$ cat src/rtl/doorlock_supervisor_pkg.sv
// Shared state encoding, digit width and helpers for the door-lock session controller.
package doorlock_supervisor_pkg;

    localparam int unsigned DigitW = 2;
    localparam int unsigned NumBtn = 3;

    typedef enum logic [2:0] {
        StIdle  = 3'd0,
        StEntry = 3'd1,
        StOk    = 3'd2,
        StFail  = 3'd3,
        StLock  = 3'd4,
        StProg  = 3'd5
    } state_t;

    function automatic int unsigned max3(input int unsigned a, input int unsigned b,
                                         input int unsigned c);
        int unsigned m;
        m = (a > b) ? a : b;
        return (m > c) ? m : c;
    endfunction

endpackage

$ cat src/rtl/doorlock_supervisor_btn_edge_det.sv
// Two-flop synchroniser/edge detector: rise is high for one cycle after din is first sampled high.
module doorlock_supervisor_btn_edge_det (
    input  logic clk,
    input  logic n_rst,
    input  logic din,
    output logic level,
    output logic rise
);

    logic d1_q, d2_q;

    always_ff @(posedge clk or negedge n_rst) begin
        if (!n_rst) begin
            d1_q <= 1'b0;
            d2_q <= 1'b0;
        end else begin
            d1_q <= din;
            d2_q <= d1_q;
        end
    end

    assign level = d1_q;
    assign rise  = d1_q & ~d2_q;

endmodule

$ cat src/rtl/doorlock_supervisor.sv
// Keypad door-lock session controller: digit entry, verdict display and failure lockout.
// Define DOORLOCK_PROG_EN to add a prog input and a reprogrammable code register.
module doorlock_supervisor
    import doorlock_supervisor_pkg::*;
#(
    parameter int unsigned                CODE_LEN = 3,
    parameter logic [DigitW*CODE_LEN-1:0] CODE     = 6'b01_00_10,
    parameter int unsigned                MAX_FAIL = 3,
    parameter int unsigned                SHOW_CYC = 4,
    parameter int unsigned                ENTRY_TO = 16,
    parameter int unsigned                LOCK_CYC = 32
) (
    input  logic                          clk,
    input  logic                          n_rst,
    input  logic                          start,
    input  logic                          bt_0,
    input  logic                          bt_1,
    input  logic                          bt_2,
`ifdef DOORLOCK_PROG_EN
    input  logic                          prog,
`endif
    output logic [CODE_LEN-1:0]           led_prog,
    output logic                          led_ok,
    output logic                          led_fail,
    output logic                          led_lock,
    output logic [$clog2(MAX_FAIL+1)-1:0] fail_cnt,
    output logic                          busy
);

    localparam int unsigned FailW    = $clog2(MAX_FAIL + 1);
    localparam int unsigned IdxW     = (CODE_LEN > 1) ? $clog2(CODE_LEN) : 1;
    localparam int unsigned TimerMax = max3(ENTRY_TO, SHOW_CYC, LOCK_CYC);
    localparam int unsigned TimerW   = (TimerMax > 1) ? $clog2(TimerMax) : 1;

    localparam logic [TimerW-1:0] EntryLoad = TimerW'(ENTRY_TO - 1);
    localparam logic [TimerW-1:0] ShowLoad  = TimerW'(SHOW_CYC - 1);
    localparam logic [TimerW-1:0] LockLoad  = TimerW'(LOCK_CYC - 1);
    localparam logic [IdxW-1:0]   LastIdx   = IdxW'(CODE_LEN - 1);
    localparam logic [FailW-1:0]  FailMax   = FailW'(MAX_FAIL);

    state_t                     state_q, state_d;
    logic [IdxW-1:0]            idx_q, idx_d;
    logic                       mis_q, mis_d;
    logic [CODE_LEN-1:0]        prog_q, prog_d;
    logic [TimerW-1:0]          timer_q, timer_d;
    logic [FailW-1:0]           fail_q, fail_d, fail_sat;
    logic [DigitW*CODE_LEN-1:0] code_cur;
`ifdef DOORLOCK_PROG_EN
    logic [DigitW*CODE_LEN-1:0] code_q, code_d, buf_q, buf_d;
    logic                       from_prog_q, from_prog_d;
`endif

    logic [NumBtn-1:0] bt, press, unused_bt_lvl;
    logic              start_lvl, start_rise;
    logic              digit_evt, multi, digit_mis;
    logic [DigitW-1:0] digit;

    assign bt = {bt_2, bt_1, bt_0};

    for (genvar i = 0; i < NumBtn; i++) begin : g_btn
        doorlock_supervisor_btn_edge_det u_btn_det (
            .clk   (clk),
            .n_rst (n_rst),
            .din   (bt[i]),
            .level (unused_bt_lvl[i]),
            .rise  (press[i])
        );
    end

    doorlock_supervisor_btn_edge_det u_start_det (
        .clk   (clk),
        .n_rst (n_rst),
        .din   (start),
        .level (start_lvl),
        .rise  (start_rise)
    );

`ifdef DOORLOCK_PROG_EN
    assign code_cur = code_q;
`else
    assign code_cur = CODE;
`endif

    // Simultaneous presses collapse into one digit that can never match.
    assign digit_evt = |press;
    assign multi     = (press[0] & press[1]) | (press[0] & press[2]) | (press[1] & press[2]);
    assign digit     = press[2] ? 2'd2 : (press[1] ? 2'd1 : 2'd0);
    assign digit_mis = multi | (digit != code_cur[32'(idx_q) * DigitW +: DigitW]);
    assign fail_sat  = (fail_q == FailMax) ? fail_q : fail_q + 1'b1;

    always_ff @(posedge clk or negedge n_rst) begin
        if (!n_rst) begin
            state_q     <= StIdle;
            idx_q       <= '0;
            mis_q       <= 1'b0;
            prog_q      <= '0;
            timer_q     <= '0;
            fail_q      <= '0;
`ifdef DOORLOCK_PROG_EN
            code_q      <= CODE;
            buf_q       <= '0;
            from_prog_q <= 1'b0;
`endif
        end else begin
            state_q     <= state_d;
            idx_q       <= idx_d;
            mis_q       <= mis_d;
            prog_q      <= prog_d;
            timer_q     <= timer_d;
            fail_q      <= fail_d;
`ifdef DOORLOCK_PROG_EN
            code_q      <= code_d;
            buf_q       <= buf_d;
            from_prog_q <= from_prog_d;
`endif
        end
    end

    always_comb begin
        state_d = state_q;
        idx_d   = idx_q;
        mis_d   = mis_q;
        prog_d  = prog_q;
        timer_d = timer_q;
        fail_d  = fail_q;
`ifdef DOORLOCK_PROG_EN
        code_d      = code_q;
        buf_d       = buf_q;
        from_prog_d = from_prog_q;
`endif
        unique case (state_q)
            StIdle: begin
                if (start_rise) begin
                    state_d = StEntry;
                    idx_d   = '0;
                    mis_d   = 1'b0;
                    prog_d  = '0;
                    timer_d = EntryLoad;
                end
            end
            StEntry: begin
                if (!start_lvl) begin
                    state_d = StIdle;
                    prog_d  = '0;
                end else if (digit_evt) begin
                    prog_d[idx_q] = 1'b1;
                    mis_d         = mis_q | digit_mis;
                    idx_d         = idx_q + 1'b1;
                    timer_d       = EntryLoad;
                    if (idx_q == LastIdx) begin
                        timer_d = ShowLoad;
                        if (mis_d) begin
                            state_d = StFail;
                            fail_d  = fail_sat;
                        end else begin
                            state_d = StOk;
                            fail_d  = '0;
                        end
                    end
                end else if (timer_q == '0) begin
                    state_d = StFail;
                    timer_d = ShowLoad;
                    fail_d  = fail_sat;
                end else begin
                    timer_d = timer_q - 1'b1;
                end
            end
            StOk: begin
                if (timer_q != '0) begin
                    timer_d = timer_q - 1'b1;
                end
`ifdef DOORLOCK_PROG_EN
                else if (prog && !from_prog_q) begin
                    state_d = StProg;
                    idx_d   = '0;
                    prog_d  = '0;
                    timer_d = EntryLoad;
                end
`endif
                else begin
                    state_d = StIdle;
                    prog_d  = '0;
`ifdef DOORLOCK_PROG_EN
                    from_prog_d = 1'b0;
`endif
                end
            end
            StFail: begin
                if (timer_q != '0) begin
                    timer_d = timer_q - 1'b1;
                end else if (fail_q == FailMax) begin
                    state_d = StLock;
                    timer_d = LockLoad;
                    prog_d  = '0;
                end else begin
                    state_d = StIdle;
                    prog_d  = '0;
                end
            end
            StLock: begin
                if (timer_q != '0) begin
                    timer_d = timer_q - 1'b1;
                end else begin
                    state_d = StIdle;
                    fail_d  = '0;
                end
            end
`ifdef DOORLOCK_PROG_EN
            StProg: begin
                if (!start_lvl) begin
                    state_d = StIdle;
                    prog_d  = '0;
                end else if (multi) begin
                    state_d = StFail;
                    timer_d = ShowLoad;
                end else if (digit_evt) begin
                    prog_d[idx_q]                           = 1'b1;
                    buf_d[32'(idx_q) * DigitW +: DigitW] = digit;
                    idx_d                                   = idx_q + 1'b1;
                    timer_d                                 = EntryLoad;
                    if (idx_q == LastIdx) begin
                        code_d      = buf_d;
                        from_prog_d = 1'b1;
                        state_d     = StOk;
                        timer_d     = ShowLoad;
                        fail_d      = '0;
                    end
                end else if (timer_q == '0) begin
                    state_d = StFail;
                    timer_d = ShowLoad;
                    fail_d  = fail_sat;
                end else begin
                    timer_d = timer_q - 1'b1;
                end
            end
`endif
            default: state_d = StIdle;
        endcase
    end

    always_comb begin
        led_prog = prog_q;
        led_ok   = (state_q == StOk);
        led_fail = (state_q == StFail);
        led_lock = (state_q == StLock);
        fail_cnt = fail_q;
        busy     = (state_q != StIdle);
    end

endmodule
$ cat config.mk
export PLATFORM = asap7
export DESIGN_NAME = doorlock_supervisor
export DESIGN_NICKNAME = d
export VERILOG_FILES = /design/src/rtl/doorlock_supervisor_pkg.sv /design/src/rtl/doorlock_supervisor_btn_edge_det.sv /design/src/rtl/doorlock_supervisor.sv
export SDC_FILE = /design/constraint.sdc
export NUM_CORES = 1
export LEC_CHECK = 0
export BUFFER_PORTS_ARGS = -buffer_cell BUFx4_ASAP7_75t_R
export CORE_UTILIZATION = 50
export CORNER = TC
export DETAILED_ROUTE_END_ITERATION = 6
export PLACE_DENSITY = 0.78
export SLEW_MARGIN = 10
export SYNTH_ARGS = -nofsm -noshare
export SYNTH_HDL_FRONTEND = slang
export SYNTH_SLANG_ARGS = --single-unit
$ cat constraint.sdc
# times in ps, capacitances in fF
create_clock -name clk -period 280 [get_ports clk]
set_input_delay 42 -clock clk [delete_from_list [all_inputs] [get_ports clk]]
set_output_delay 42 -clock clk [all_outputs]
set_load 0.5 [all_outputs]
### After elaboration in Yosys (flattened, before gate mapping)

Index checks and enable logic that the tools add are counted.

* bits in registers: 24
* bits of input ports: 6
* output and inout port bits: 9
* logic and storage cells: 117

* $add $sub $neg: 3
* $lt $le $gt $ge: 2
* equal/unequal tests: 21
* shifts and indexed selects: 1
* multiplexer cells: 43
* bitwise gates (word level): 16
* reduce and logical (&&, ||, !) cells: 17

Operators by type and width (count)
* two-way mux 5 bit: 7
* two-way mux 3 bit: 11
* two-way mux 2 bit: 11
* one-hot mux 5 bit (4 select lines): 1
* AND reduction 5 bit: 3
* inequality test 2 bit, second input constant: 6
* one-hot mux 3 bit (4 select lines): 1
* inequality test 3 bit, second input constant: 3
* one-hot mux 3 bit (3 select lines): 1
* inequality test 4 bit, second input constant: 2
* one-hot mux 2 bit (2 select lines): 2
* AND reduction 4 bit: 2
* AND 1 bit: 7
* == test 3 x 2 -> 1 bit, second input constant: 2
* two-way mux 1 bit: 6
* nonzero test 3 bit: 2
* variable part select 6 x 4 -> 2 bit, first input constant: 1
* zero test 5 bit: 1
* nonzero test 5 bit: 1
* subtractor 5 x 1 -> 5 bit, second input constant: 1
* adder 2 x 1 -> 2 bit, second input constant: 2
* == test 2 bit, second input constant: 2
* two-way mux 4 bit: 1
* inequality test 2 x 1 -> 1 bit, second input constant: 2
* other kinds (17): 25

### Logic depth before layout (Yosys ltp)

Gate-level depths: netlist (run 1).

* depth in word-level cells: 12
* mapped depth: 8
* gate-level depth less buffers: 6

### Cells and area by module

From an unflattened synthesis (run 1), not the netlist that was laid out.

* cell total of the unflattened synthesis: 151
* area total of the unflattened synthesis: 21.039 um2

Modules (own cells, without submodules)
* doorlock_supervisor: times used 1, cells an instance 131, area each 16.898 um2, sequential area each 6.065 um2
* doorlock_supervisor_btn_edge_det: times used 4, cells an instance 5, area each 1.035 um2, sequential area each 0.758 um2

### Worst setup path after synthesis (run 1)

No wires, ideal clock.

* path type: reg-to-reg
* start point: register timer_q[0]
* end point: register timer_q[4]
* library setup time: 25.9 ps
* data arrival time: 247.2 ps
* data required time: 254.1 ps
* setup slack: 6.9 ps
* stages on the path, launching flop included: 7
* buffers on the path: 0
* period minus slack after synthesis: 273.1 ps
* cell sequence: DFFASRHQNx1 > AND3x4 > AND3x4 > OA21x2 > AO221x2 > OR3x1 > AOI21x1

* longest elaborated chain between the ends: 5
* elaborated cells between the ends (all ways): 12
* those cells by class: add/sub: 1; eq/ne: 2; mux: 6; reduce/logical: 3

Ends and longest elaborated chain
* start, declared: line doorlock_supervisor.sv:45 `logic [TimerW-1:0] timer_q, timer_d;`
* start signal, assigned: line doorlock_supervisor.sv:109 `timer_q <= timer_d;`
* subtractor 5 x 1 -> 5 bit / zero test 5 bit (equally long branches)
* two-way mux 5 bit: line doorlock_supervisor.sv:160 `end else if (timer_q == '0) begin`
* two-way mux 5 bit: line doorlock_supervisor.sv:145 `end else if (digit_evt) begin`
* two-way mux 5 bit: line doorlock_supervisor.sv:142 `if (!start_lvl) begin`
* one-hot mux 5 bit (4 select lines): line doorlock_supervisor.sv:131 `unique case (state_q)`

Several ways; a longest one is shown, not always the timed one. The select of a mux whose other input is x is not followed.
A chain may end at the register's enable or synchronous reset.

### Final worst setup path (run 1)

* start point: register state_q[1]
* end point: output led_fail

* longest elaborated chain between the ends: 1

Ends and longest elaborated chain
* start, declared: line doorlock_supervisor.sv:41 `state_t state_q, state_d;`
* start signal, assigned: line doorlock_supervisor.sv:93 `state_q <= StIdle;`
* start signal, assigned: line doorlock_supervisor.sv:105 `state_q <= state_d;`
* == test 3 x 2 -> 1 bit: line doorlock_supervisor.sv:244 `led_fail = (state_q == StFail);`
* end, declared: line doorlock_supervisor.sv:24 `output logic led_fail,`

Every way passes these cells.

==> results.toml, run 1 <==
[run_status]
run_status = "finished clean"

[finish]
final-seq-area_sq_um = 9.098
final_layout_size_suffix_gt1_share_pct = 43.43
n_fill_cell = 207
synth_to_final_area_change_pct = 28.68
final_cell_mix = "DFFASRHQNx1, TIEHIx1, BUFx3"
multi_input_comb_area_sq_um = 9.652
final_cells = 244
fin_area_sq_um = 26.10
nets = 205
fraction_of_the_core_area_covered_by_cells_at_the_end_of_the_flow_pct = 66.52
n_antenna_cell = 0

[floorplan]
start_util_pct = 51.69
placement_rows = 23
dieHeight_um = 8.368
fp.dieW_um = 8.368
die_area_sq_um = 70.02
io_count = 15
core_area_sq_um = 39.23

[drt]
drt_first_iter_violations = 44
route.final.wire_length_um = 364
drc = 0
drtAntennaViolNets = 0
vias_per_cell = 6.102
wl_per_cell_um = 1.492
firstDrtPassIters = 3
vias = 1489

[setup_path]
timing.setup.critical_path_class = "reg -> out"
reg2reg_setup_slack_ps = 4
depth_of_the_worst_register_to_register_path = 6
worst_setup_path_endpoint = "led_fail"
start_kind = "flop"
crit_path_end_kind = "primary output"
worst_ep_arrival_time_ps = 235
r2r_end = "timer_q[1]"
crit_path_required_time_ps = 238
reg2reg_from = "state_q[1]"
critPathLaunch = "state_q[1]"
critical_path.max_fanout = 6

[power]
ir_worst_vdd_mv = 5.897
share_clk_of_total_power_pct = 8.3
power.switching_mw = 0.2143
power_frac_seq_pct = 29.8
total_leakage_power_nw = 18.87
power.total_mw = 0.5423
intPower_mw = 0.3280
switching_fraction_of_total_power_pct = 39.51
power_density_nw_per_um2 = 20780
p_comb_share_pct = 61.8

[synth]
netlist_instances = 136
synth_area_sq_um = 20.28
syn-mean-instance-area_sq_um = 0.1491
synth-warning-count = 1
synth_sequential_area_ratio_pct = 44.86
synth.ff_latch_count = 24
synthDistinctLibCells = 34

[sta]
fmax_ghz = 3.606
finalWorstPathRequiredPeriod_ps = 277.3
hold-worst-slack_ps = 6.697
final_min_period_over_clock_period_pct = 99.04
grt_setup_unrepaired = "yes"
slew_violations = 0
timing.slew.headroom_pct = 80.50
totalNegativeSetupSlack_ps = 0
setup_ws_ps = 2.702
worst_slew_pin_slew_ps = 62.40
setup_violations = 0
skew_ps = 5.845
hold_violations = 0

[min_path]
min_path_type = "in -> async"

[cts]
cts-root-buf = "BUFx2"
path_clk_slew_ps = 45
tritoncts_num_sinks = 24
ctsHtreeMaxLevel = 1
tritoncts = "built"
ctsLongestPathBuffers = 2
clkLatencyLatePin_ps = 51
cts_inserted_buffers = 3

[placement]
place_ws_ps = 8.503
post-dp-hpwl_um = 277.2
detailed_place.area_sq_um = 24.55
gp_congestion = 0.5225
port-buffer-count = 14
dp.cells = 227

[global_routing]
grt_pass1_vias = 1411
groute.usage.overall_pct = 6.758
maximum_number_of_pins_on_one_net_before_global_route_repair = 25
grt_remaining_overflow = 0
wire_length_of_the_first_global_routing_pass_um = 604

[run]
max-cap-violations = 0
power by group through the flow:
stage	Combinational, mW	Clock, mW	Sequential (mW)
final	0.335	0.0452	0.162
after global routing	0.350	0.0476	0.164
after CTS	0.322	0.0453	0.163
after detailed placement	0.310	0	0.167
after global placement	0.304	0	0.166
after floorplan	0.244	0	0.163
flip-flops by register name (all words and copies together) (netlist names):
register / cells
u_start_det.d2_q: 1
timer_q: 5
led_prog: 3
g_btn.u_btn_det.level: 3
u_start_det.level: 1
idx_q: 2
fail_cnt: 2
mis_q: 1
state_q: 3
g_btn.u_btn_det.d2_q: 3
routing by layer:
| layer | GRT usage (%) | up-vias | wire length (um) |
|---|---|---|---|
| M2 | 13.37 | 823 | 123 |
| M7 | 0 | - | 0 |
| M5 | 1.970 | 0 | 10 |
| M6 | 0 | 0 | 0 |
| M3 | 15.61 | 75 | 203 |
| M4 | 1.754 | 12 | 28 |
| M1 | - | 579 | - |
cells by family after synthesis:
group	Yosys count	share of synthesized area, %
DFF	24	44.86
and+or+nand+nor	34	17.04
AOI/OAI and AO/OA	52	29.98
other	1	0.2157
buffers and inverters	25	7.908
layout make-up:
class	instances	share of cell area (%)
timing repair buffer	40	14.19
clock buffer	3	0.8380
multi-input combinational	86	36.98
tie	24	4.022
sequential	24	34.86
clock inverter	1	0.2793
tap	46	5.140
inverter	20	3.687
critical path, cell delays in order, from the launching register on:
cell and delay [ps]:
DFFASRHQNx1 90, INVx1 30, AND3x1 35, BUFx4 28
synthesized netlist by cell type:
| cell type | n | area share [%] |
|---|---|---|
| INVx3 | 2 | 0.72 |
| OA211x2 | 5 | 2.9 |
| OAI22x1 | 3 | 2.2 |
| AND4x2 | 1 | 0.58 |
| AOI21x1 | 6 | 3.5 |
| OR4x1 | 1 | 0.50 |
| OR2x2 | 1 | 0.43 |
| OR3x1 | 3 | 1.3 |
| NAND2x1 | 9 | 3.9 |
| AO32x1 | 5 | 2.9 |
| DFFASRHQNx1 | 24 | 45 |
| BUFx4f | 1 | 0.58 |
| AOI211x1 | 1 | 0.86 |
| AND4x1 | 1 | 0.50 |
| NAND2x2 | 1 | 0.72 |
| AND3x1 | 5 | 2.2 |
| OAI21x1 | 6 | 3.5 |
| BUFx6f | 3 | 2.2 |
| NAND3x1 | 1 | 0.79 |
| OA21x2 | 16 | 8.1 |
| AND2x2 | 7 | 3.0 |
| NOR2x1 | 1 | 0.43 |
| AO21x1 | 5 | 2.2 |
| TIEHIx1 | 1 | 0.22 |
| AO221x2 | 1 | 0.79 |
| INVx1 | 16 | 3.5 |
| AO222x2 | 1 | 0.86 |
| AO221x1 | 1 | 0.72 |
| AOI221x1 | 1 | 1.0 |
| OA22x2 | 1 | 0.72 |
| INVx2 | 2 | 0.58 |
| AND3x4 | 2 | 2.0 |
| BUFx3 | 1 | 0.43 |
| NOR2x2 | 1 | 0.72 |
repair_timing:
item	4_1_cts	5_1_grt
endpoints found under the hold margin	28	0
pin swaps	0	3
setup endpoints to repair	3	6
hold buffers	5	0
gates resized for setup	1	4
setup buffers	3	5
how the worst min path moves through the flow:
stage	start	endpoint	slack, ps
floorplan	n_rst	fail_cnt[0]	21
global placement	g_btn[1].u_btn_det.level	g_btn[1].u_btn_det.d2_q	54
detailed placement	g_btn[1].u_btn_det.level	g_btn[1].u_btn_det.d2_q	54
CTS	start	u_start_det.level	8
global route	bt_2	g_btn[2].u_btn_det.level	5
finish	n_rst	idx_q[0]	7
Note: power is estimated with default switching activity, not from simulation.
==> run 2: changes to the inputs <==
CORE_UTILIZATION = 35   (was 50)
PLACE_DENSITY = 0.6   (was 0.78)
==> results.toml, run 2 (same netlist as run 1, synthesis figures left out) <==
[drt]
drc = 0
m3_wirelength_um = 202
firstDrtPassIters = 2
wl_per_cell_um = 1.459
drt_first_iter_violations = 54
vias_per_cell = 5.871
drtAntennaViolNets = 0
route.final.wire_length_um = 372
vias = 1497
wl_m4_um = 22
wl_m2_um = 141

[finish]
synth_to_final_area_change_pct = 31.63
largest_register_ff_count = 5
final_cell_mix = "DFFASRHQNx1, TIEHIx1, BUFx3"
n_fill_cell = 294
final_layout_size_suffix_gt1_share_pct = 44.78
fin_area_sq_um = 26.70
nets = 208
fraction_of_the_core_area_covered_by_cells_at_the_end_of_the_flow_pct = 48.44
n_antenna_cell = 0
largest-register = "timer_q"

[sta]
totalNegativeSetupSlack_ps = 0
setup_ws_ps = 2.798
hold-worst-slack_ps = 8.008
setup_violations = 0
timing.slew.headroom_pct = 79.97
hold_violations = 0
skew_ps = 5.586
finalWorstPathRequiredPeriod_ps = 277.2
slew_violations = 0
fmax_ghz = 3.607
worst_slew_pin_slew_ps = 64.09
grt_setup_unrepaired = "yes"
final_min_period_over_clock_period_pct = 99.00

[floorplan]
fp.dieW_um = 9.612
dieHeight_um = 9.612
core_area_sq_um = 55.11
placement_rows = 27
io_count = 15
die_area_sq_um = 92.39
start_util_pct = 36.80

[power]
switching_fraction_of_total_power_pct = 38.05
power_density_nw_per_um2 = 21180
share_clk_of_total_power_pct = 9.6
ir_worst_vdd_mv = 4.807
p_comb_share_pct = 62.2
intPower_mw = 0.3503
power_frac_seq_pct = 28.1
power.switching_mw = 0.2151
total_leakage_power_nw = 19.23

[cts]
clkLatencyLatePin_ps = 51
cts_inserted_buffers = 3
ctsLongestPathBuffers = 2
cts-root-buf = "BUFx2"
tritoncts = "built"
tritoncts_num_sinks = 24
ctsHtreeMaxLevel = 1
path_clk_slew_ps = 42

[setup_path]
crit_path_end_kind = "flop"
path_common_cell = "BUFx3"
crit_path_required_time_ps = 313
timing.setup.critical_path_class = "reg -> reg"
reg2reg_setup_slack_ps = 3
crit_path_max_incr_delay_ps = 86
reg2reg_from = "state_q[0]"
critical_path.max_fanout = 5
slowest_stage = "DFFASRHQNx1"
r2r_end = "idx_q[1]"
start_kind = "flop"
worst_setup_path_endpoint = "idx_q[1]"
depth_of_the_worst_register_to_register_path = 7
chain_of_cells_forming_the_critical_path = "BUFx3 > BUFx3 > OR3x1 > AO21x1 > AND4x2 > OAI21x1 > AO32x1"
critPathLaunch = "state_q[0]"
worst_ep_arrival_time_ps = 310

[global_routing]
maximum_number_of_pins_on_one_net_before_global_route_repair = 25
grt_pass1_vias = 1339
wire_length_of_the_first_global_routing_pass_um = 616
grt_remaining_overflow = 0
groute.usage.overall_pct = 5.283

[placement]
detailed_place.area_sq_um = 25.14
post-dp-hpwl_um = 291.4
place_ws_ps = 11.36
port-buffer-count = 14
gp_congestion = 0.5580

[min_path]
min_path_type = "in -> reg"
hold_depth = 2

[run]
max-cap-violations = 0

[run_status]
run_status = "finished clean"
## run 2: how the worst min path moves through the flow
stage | from | end | slack, ps
floorplan | n_rst | fail_cnt[0] | 21
global placement | g_btn[1].u_btn_det.level | g_btn[1].u_btn_det.d2_q | 54
detailed placement | g_btn[1].u_btn_det.level | g_btn[1].u_btn_det.d2_q | 54
CTS | start | u_start_det.level | 7
global route | bt_1 | g_btn[1].u_btn_det.level | 6
finish | start | u_start_det.level | 8
## run 2: repair_timing
action                                  4_1_cts  5_1_grt
hold buffers                                  5        0
pin swaps                                     0        4
gates cloned                                  0        0
hold endpoints to repair                     28        0
endpoints found under the setup margin        2        6
setup buffers                                 3        4
resized for setup                             1        3
## run 2: critical path: cells and delay by family (launching register included)
family / cells / cell delay [ps]
AND/OR/NAND/NOR: 2 / 57
buffers and inverters: 2 / 53
flip-flops: 1 / 86
AO/OA/AOI/OAI: 3 / 62
## run 2: power by group through the flow
stage / clock, mW / combinational [mW] / sequential, mW
after global placement: 0 / 0.320 / 0.164
after global routing: 0.0572 / 0.369 / 0.161
after CTS: 0.0557 / 0.341 / 0.159
after floorplan: 0 / 0.244 / 0.163
after detailed placement: 0 / 0.323 / 0.165
final: 0.0544 / 0.352 / 0.159
## run 2: final cells by class
class / instances / area (sq um) / share of cell area [%]
multi-input cells: 86 / 9.667 / 36.21
flip-flops and latches: 24 / 9.098 / 34.08
repair buffers: 43 / 3.951 / 14.80
well taps: 54 / 1.575 / 5.898
tie cells: 24 / 1.050 / 3.932
inverters: 20 / 0.9623 / 3.605
clock buffers: 4 / 0.3937 / 1.475
## run 2: metal layers
metal	GRT usage, %	part of all wire, %	up-vias
M1	-	-	585
M2	11.02	38	846
M3	11.48	54	55
M4	1.734	5.9	11
M5	1.286	1.6	0
M6	0	0	0
M7	0	0	-
## run 2: through the flow
| step | power, mW | instances |
|---|---|---|
| 6_report | 0.5654 | 255 |
| 5_1_grt | 0.5867 | 255 |
| 4_1_cts | 0.5557 | 251 |
| 3_5_place_dp | 0.4881 | 239 |
| 3_3_place_gp | 0.4836 | 239 |
| 2_1_floorplan | 0.4063 | 159 |
==> run 3: changes to the inputs <==
CORE_ASPECT_RATIO = 0.75   (was unset)
CORE_MARGIN = 1.5   (was unset)
==> results.toml, run 3 (same netlist as run 1, synthesis figures left out) <==
[power]
power.total_mw = 0.5549
power_density_nw_per_um2 = 21120
ir_worst_vdd_mv = 6.451
total_leakage_power_nw = 19.04

[min_path]
worst_hold_startpoint = "bt_2"
min_path_type = "in -> reg"

[placement]
detailed_place.area_sq_um = 24.99
gp_congestion = 0.4913
post-dp-hpwl_um = 303.7
port-buffer-count = 14

[sta]
skew_ps = 4.859
finalWorstPathRequiredPeriod_ps = 272.2
setup_violations = 0
timing.slew.headroom_pct = 81.01
fmax_ghz = 3.674
grt_setup_unrepaired = "no"
worst_slew_pin_slew_ps = 60.78
hold_violations = 0
slew_violations = 0
totalNegativeSetupSlack_ps = 0
final_min_period_over_clock_period_pct = 97.22

[floorplan]
start_util_pct = 37.33
placement_rows = 23
die_area_sq_um = 113.1
core_area_sq_um = 54.33
io_count = 15
fp.dieW_um = 11.79
dieHeight_um = 9.592

[drt]
drt_first_iter_violations = 39
drtAntennaViolNets = 0
m3_wirelength_um = 199
wl_m2_um = 151
route.final.wire_length_um = 379
vias_per_cell = 5.907
firstDrtPassIters = 4
drc = 0
wl_m4_um = 21
vias = 1453
wl_per_cell_um = 1.541

[setup_path]
timing.setup.critical_path_class = "reg -> out"
start_kind = "flop"
crit_path_required_time_ps = 238
reg2reg_from = "state_q[0]"
critical_path.max_fanout = 4
critPathLaunch = "state_q[0]"
crit_path_end_kind = "primary output"
worst_ep_arrival_time_ps = 230

[cts]
clkLatencyLatePin_ps = 51
path_clk_slew_ps = 44
cts-root-buf = "BUFx2"
ctsLongestPathBuffers = 2
cts_inserted_buffers = 3
tritoncts_num_sinks = 24
tritoncts = "built"
ctsHtreeMaxLevel = 1

[global_routing]
wire_length_of_the_first_global_routing_pass_um = 628
grt_pass1_vias = 1394
maximum_number_of_pins_on_one_net_before_global_route_repair = 25
groute.usage.overall_pct = 4.343
grt_remaining_overflow = 0

[finish]
synth_to_final_area_change_pct = 29.55
n_antenna_cell = 0
largest_register_ff_count = 5
multi_input_comb_area_sq_um = 9.594
final-seq-area_sq_um = 9.098
final_cell_mix = "DFFASRHQNx1, TIEHIx1, BUFx3"
largest-register = "timer_q"
fin_area_sq_um = 26.27
n_fill_cell = 292
final_layout_size_suffix_gt1_share_pct = 43.50
nets = 207

[run]
max-cap-violations = 0

[run_status]
run_status = "finished clean"
run 3: cell types whose count changed in the layout (fill, tap and decap cells not counted), sizes merged:
| cell | change |
|---|---|
| BUF | -2 |
| INV | +1 |
run 3: area by class of cell:
| type | count | share of cell area, % |
|---|---|---|
| tap | 46 | 5.105 |
| timing repair buffer | 42 | 14.98 |
| clock inverter | 1 | 0.2775 |
| clock buffer | 3 | 0.8324 |
| tie | 24 | 3.996 |
| inverter | 20 | 3.663 |
| sequential | 24 | 34.63 |
| multi-input combinational | 86 | 36.51 |
run 3: per-stage QoR:
stage	setup WS (ps)	util (%)	hold WS [ps]	std cells
finish	7.790	48.36	7.066	246
global route	0.9238	48.36	3.802	246
CTS	1.368	47.32	5.558	241
detailed placement	13.59	46.00	53.83	232
global placement	16.22	46.00	54.13	232
floorplan	6.874	-	20.84	159
run 3: path summary, 6_finish.rpt:
check,endpoint,slack (ps),cells after the start
max,led_ok,8,4
min,g_btn[2].u_btn_det.level,7,2
max reg2reg,idx_q[1],8,7
min reg2reg,g_btn[1].u_btn_det.d2_q,51,1
max in group asynchronous,timer_q[4],251,2
min in group asynchronous,g_btn[0].u_btn_det.d2_q,7,2
run 3: critical path: stages, from the launching register on:
cell	delay, ps
DFFASRHQNx1	83
BUFx3	28
BUFx3	21
AND3x1	25
BUFx4	23
run 3: power breakdown:
| part | leakage [nW] | switching, mW | internal (mW) | total (mW) |
|---|---|---|---|---|
| Combinational | 14.6 | 0.160 | 0.192 | 0.351 |
| Clock | 0.281 | 0.0329 | 0.0127 | 0.0456 |
| Sequential | 4.16 | 0.0250 | 0.133 | 0.158 |
| Total | 19.0 | 0.217 | 0.337 | 0.555 |
run 3: timing repair:
item	in CTS	in global routing
hold buffers	5	0
setup buffers	0	5
pin swaps	0	1
gates resized for setup	1	2
endpoints found under the setup margin	1	3
hold endpoints to repair	28	0
run 3: metal layers:
| layer | GRT usage (%) | share of wire (%) | vias up |
|---|---|---|---|
| M6 | 0 | 0 | 0 |
| M7 | 0 | 0 | - |
| M1 | - | - | 583 |
| M3 | 9.367 | 53 | 59 |
| M5 | 0.8286 | 1.6 | 0 |
| M4 | 1.498 | 5.5 | 12 |
| M2 | 9.287 | 40 | 799 |
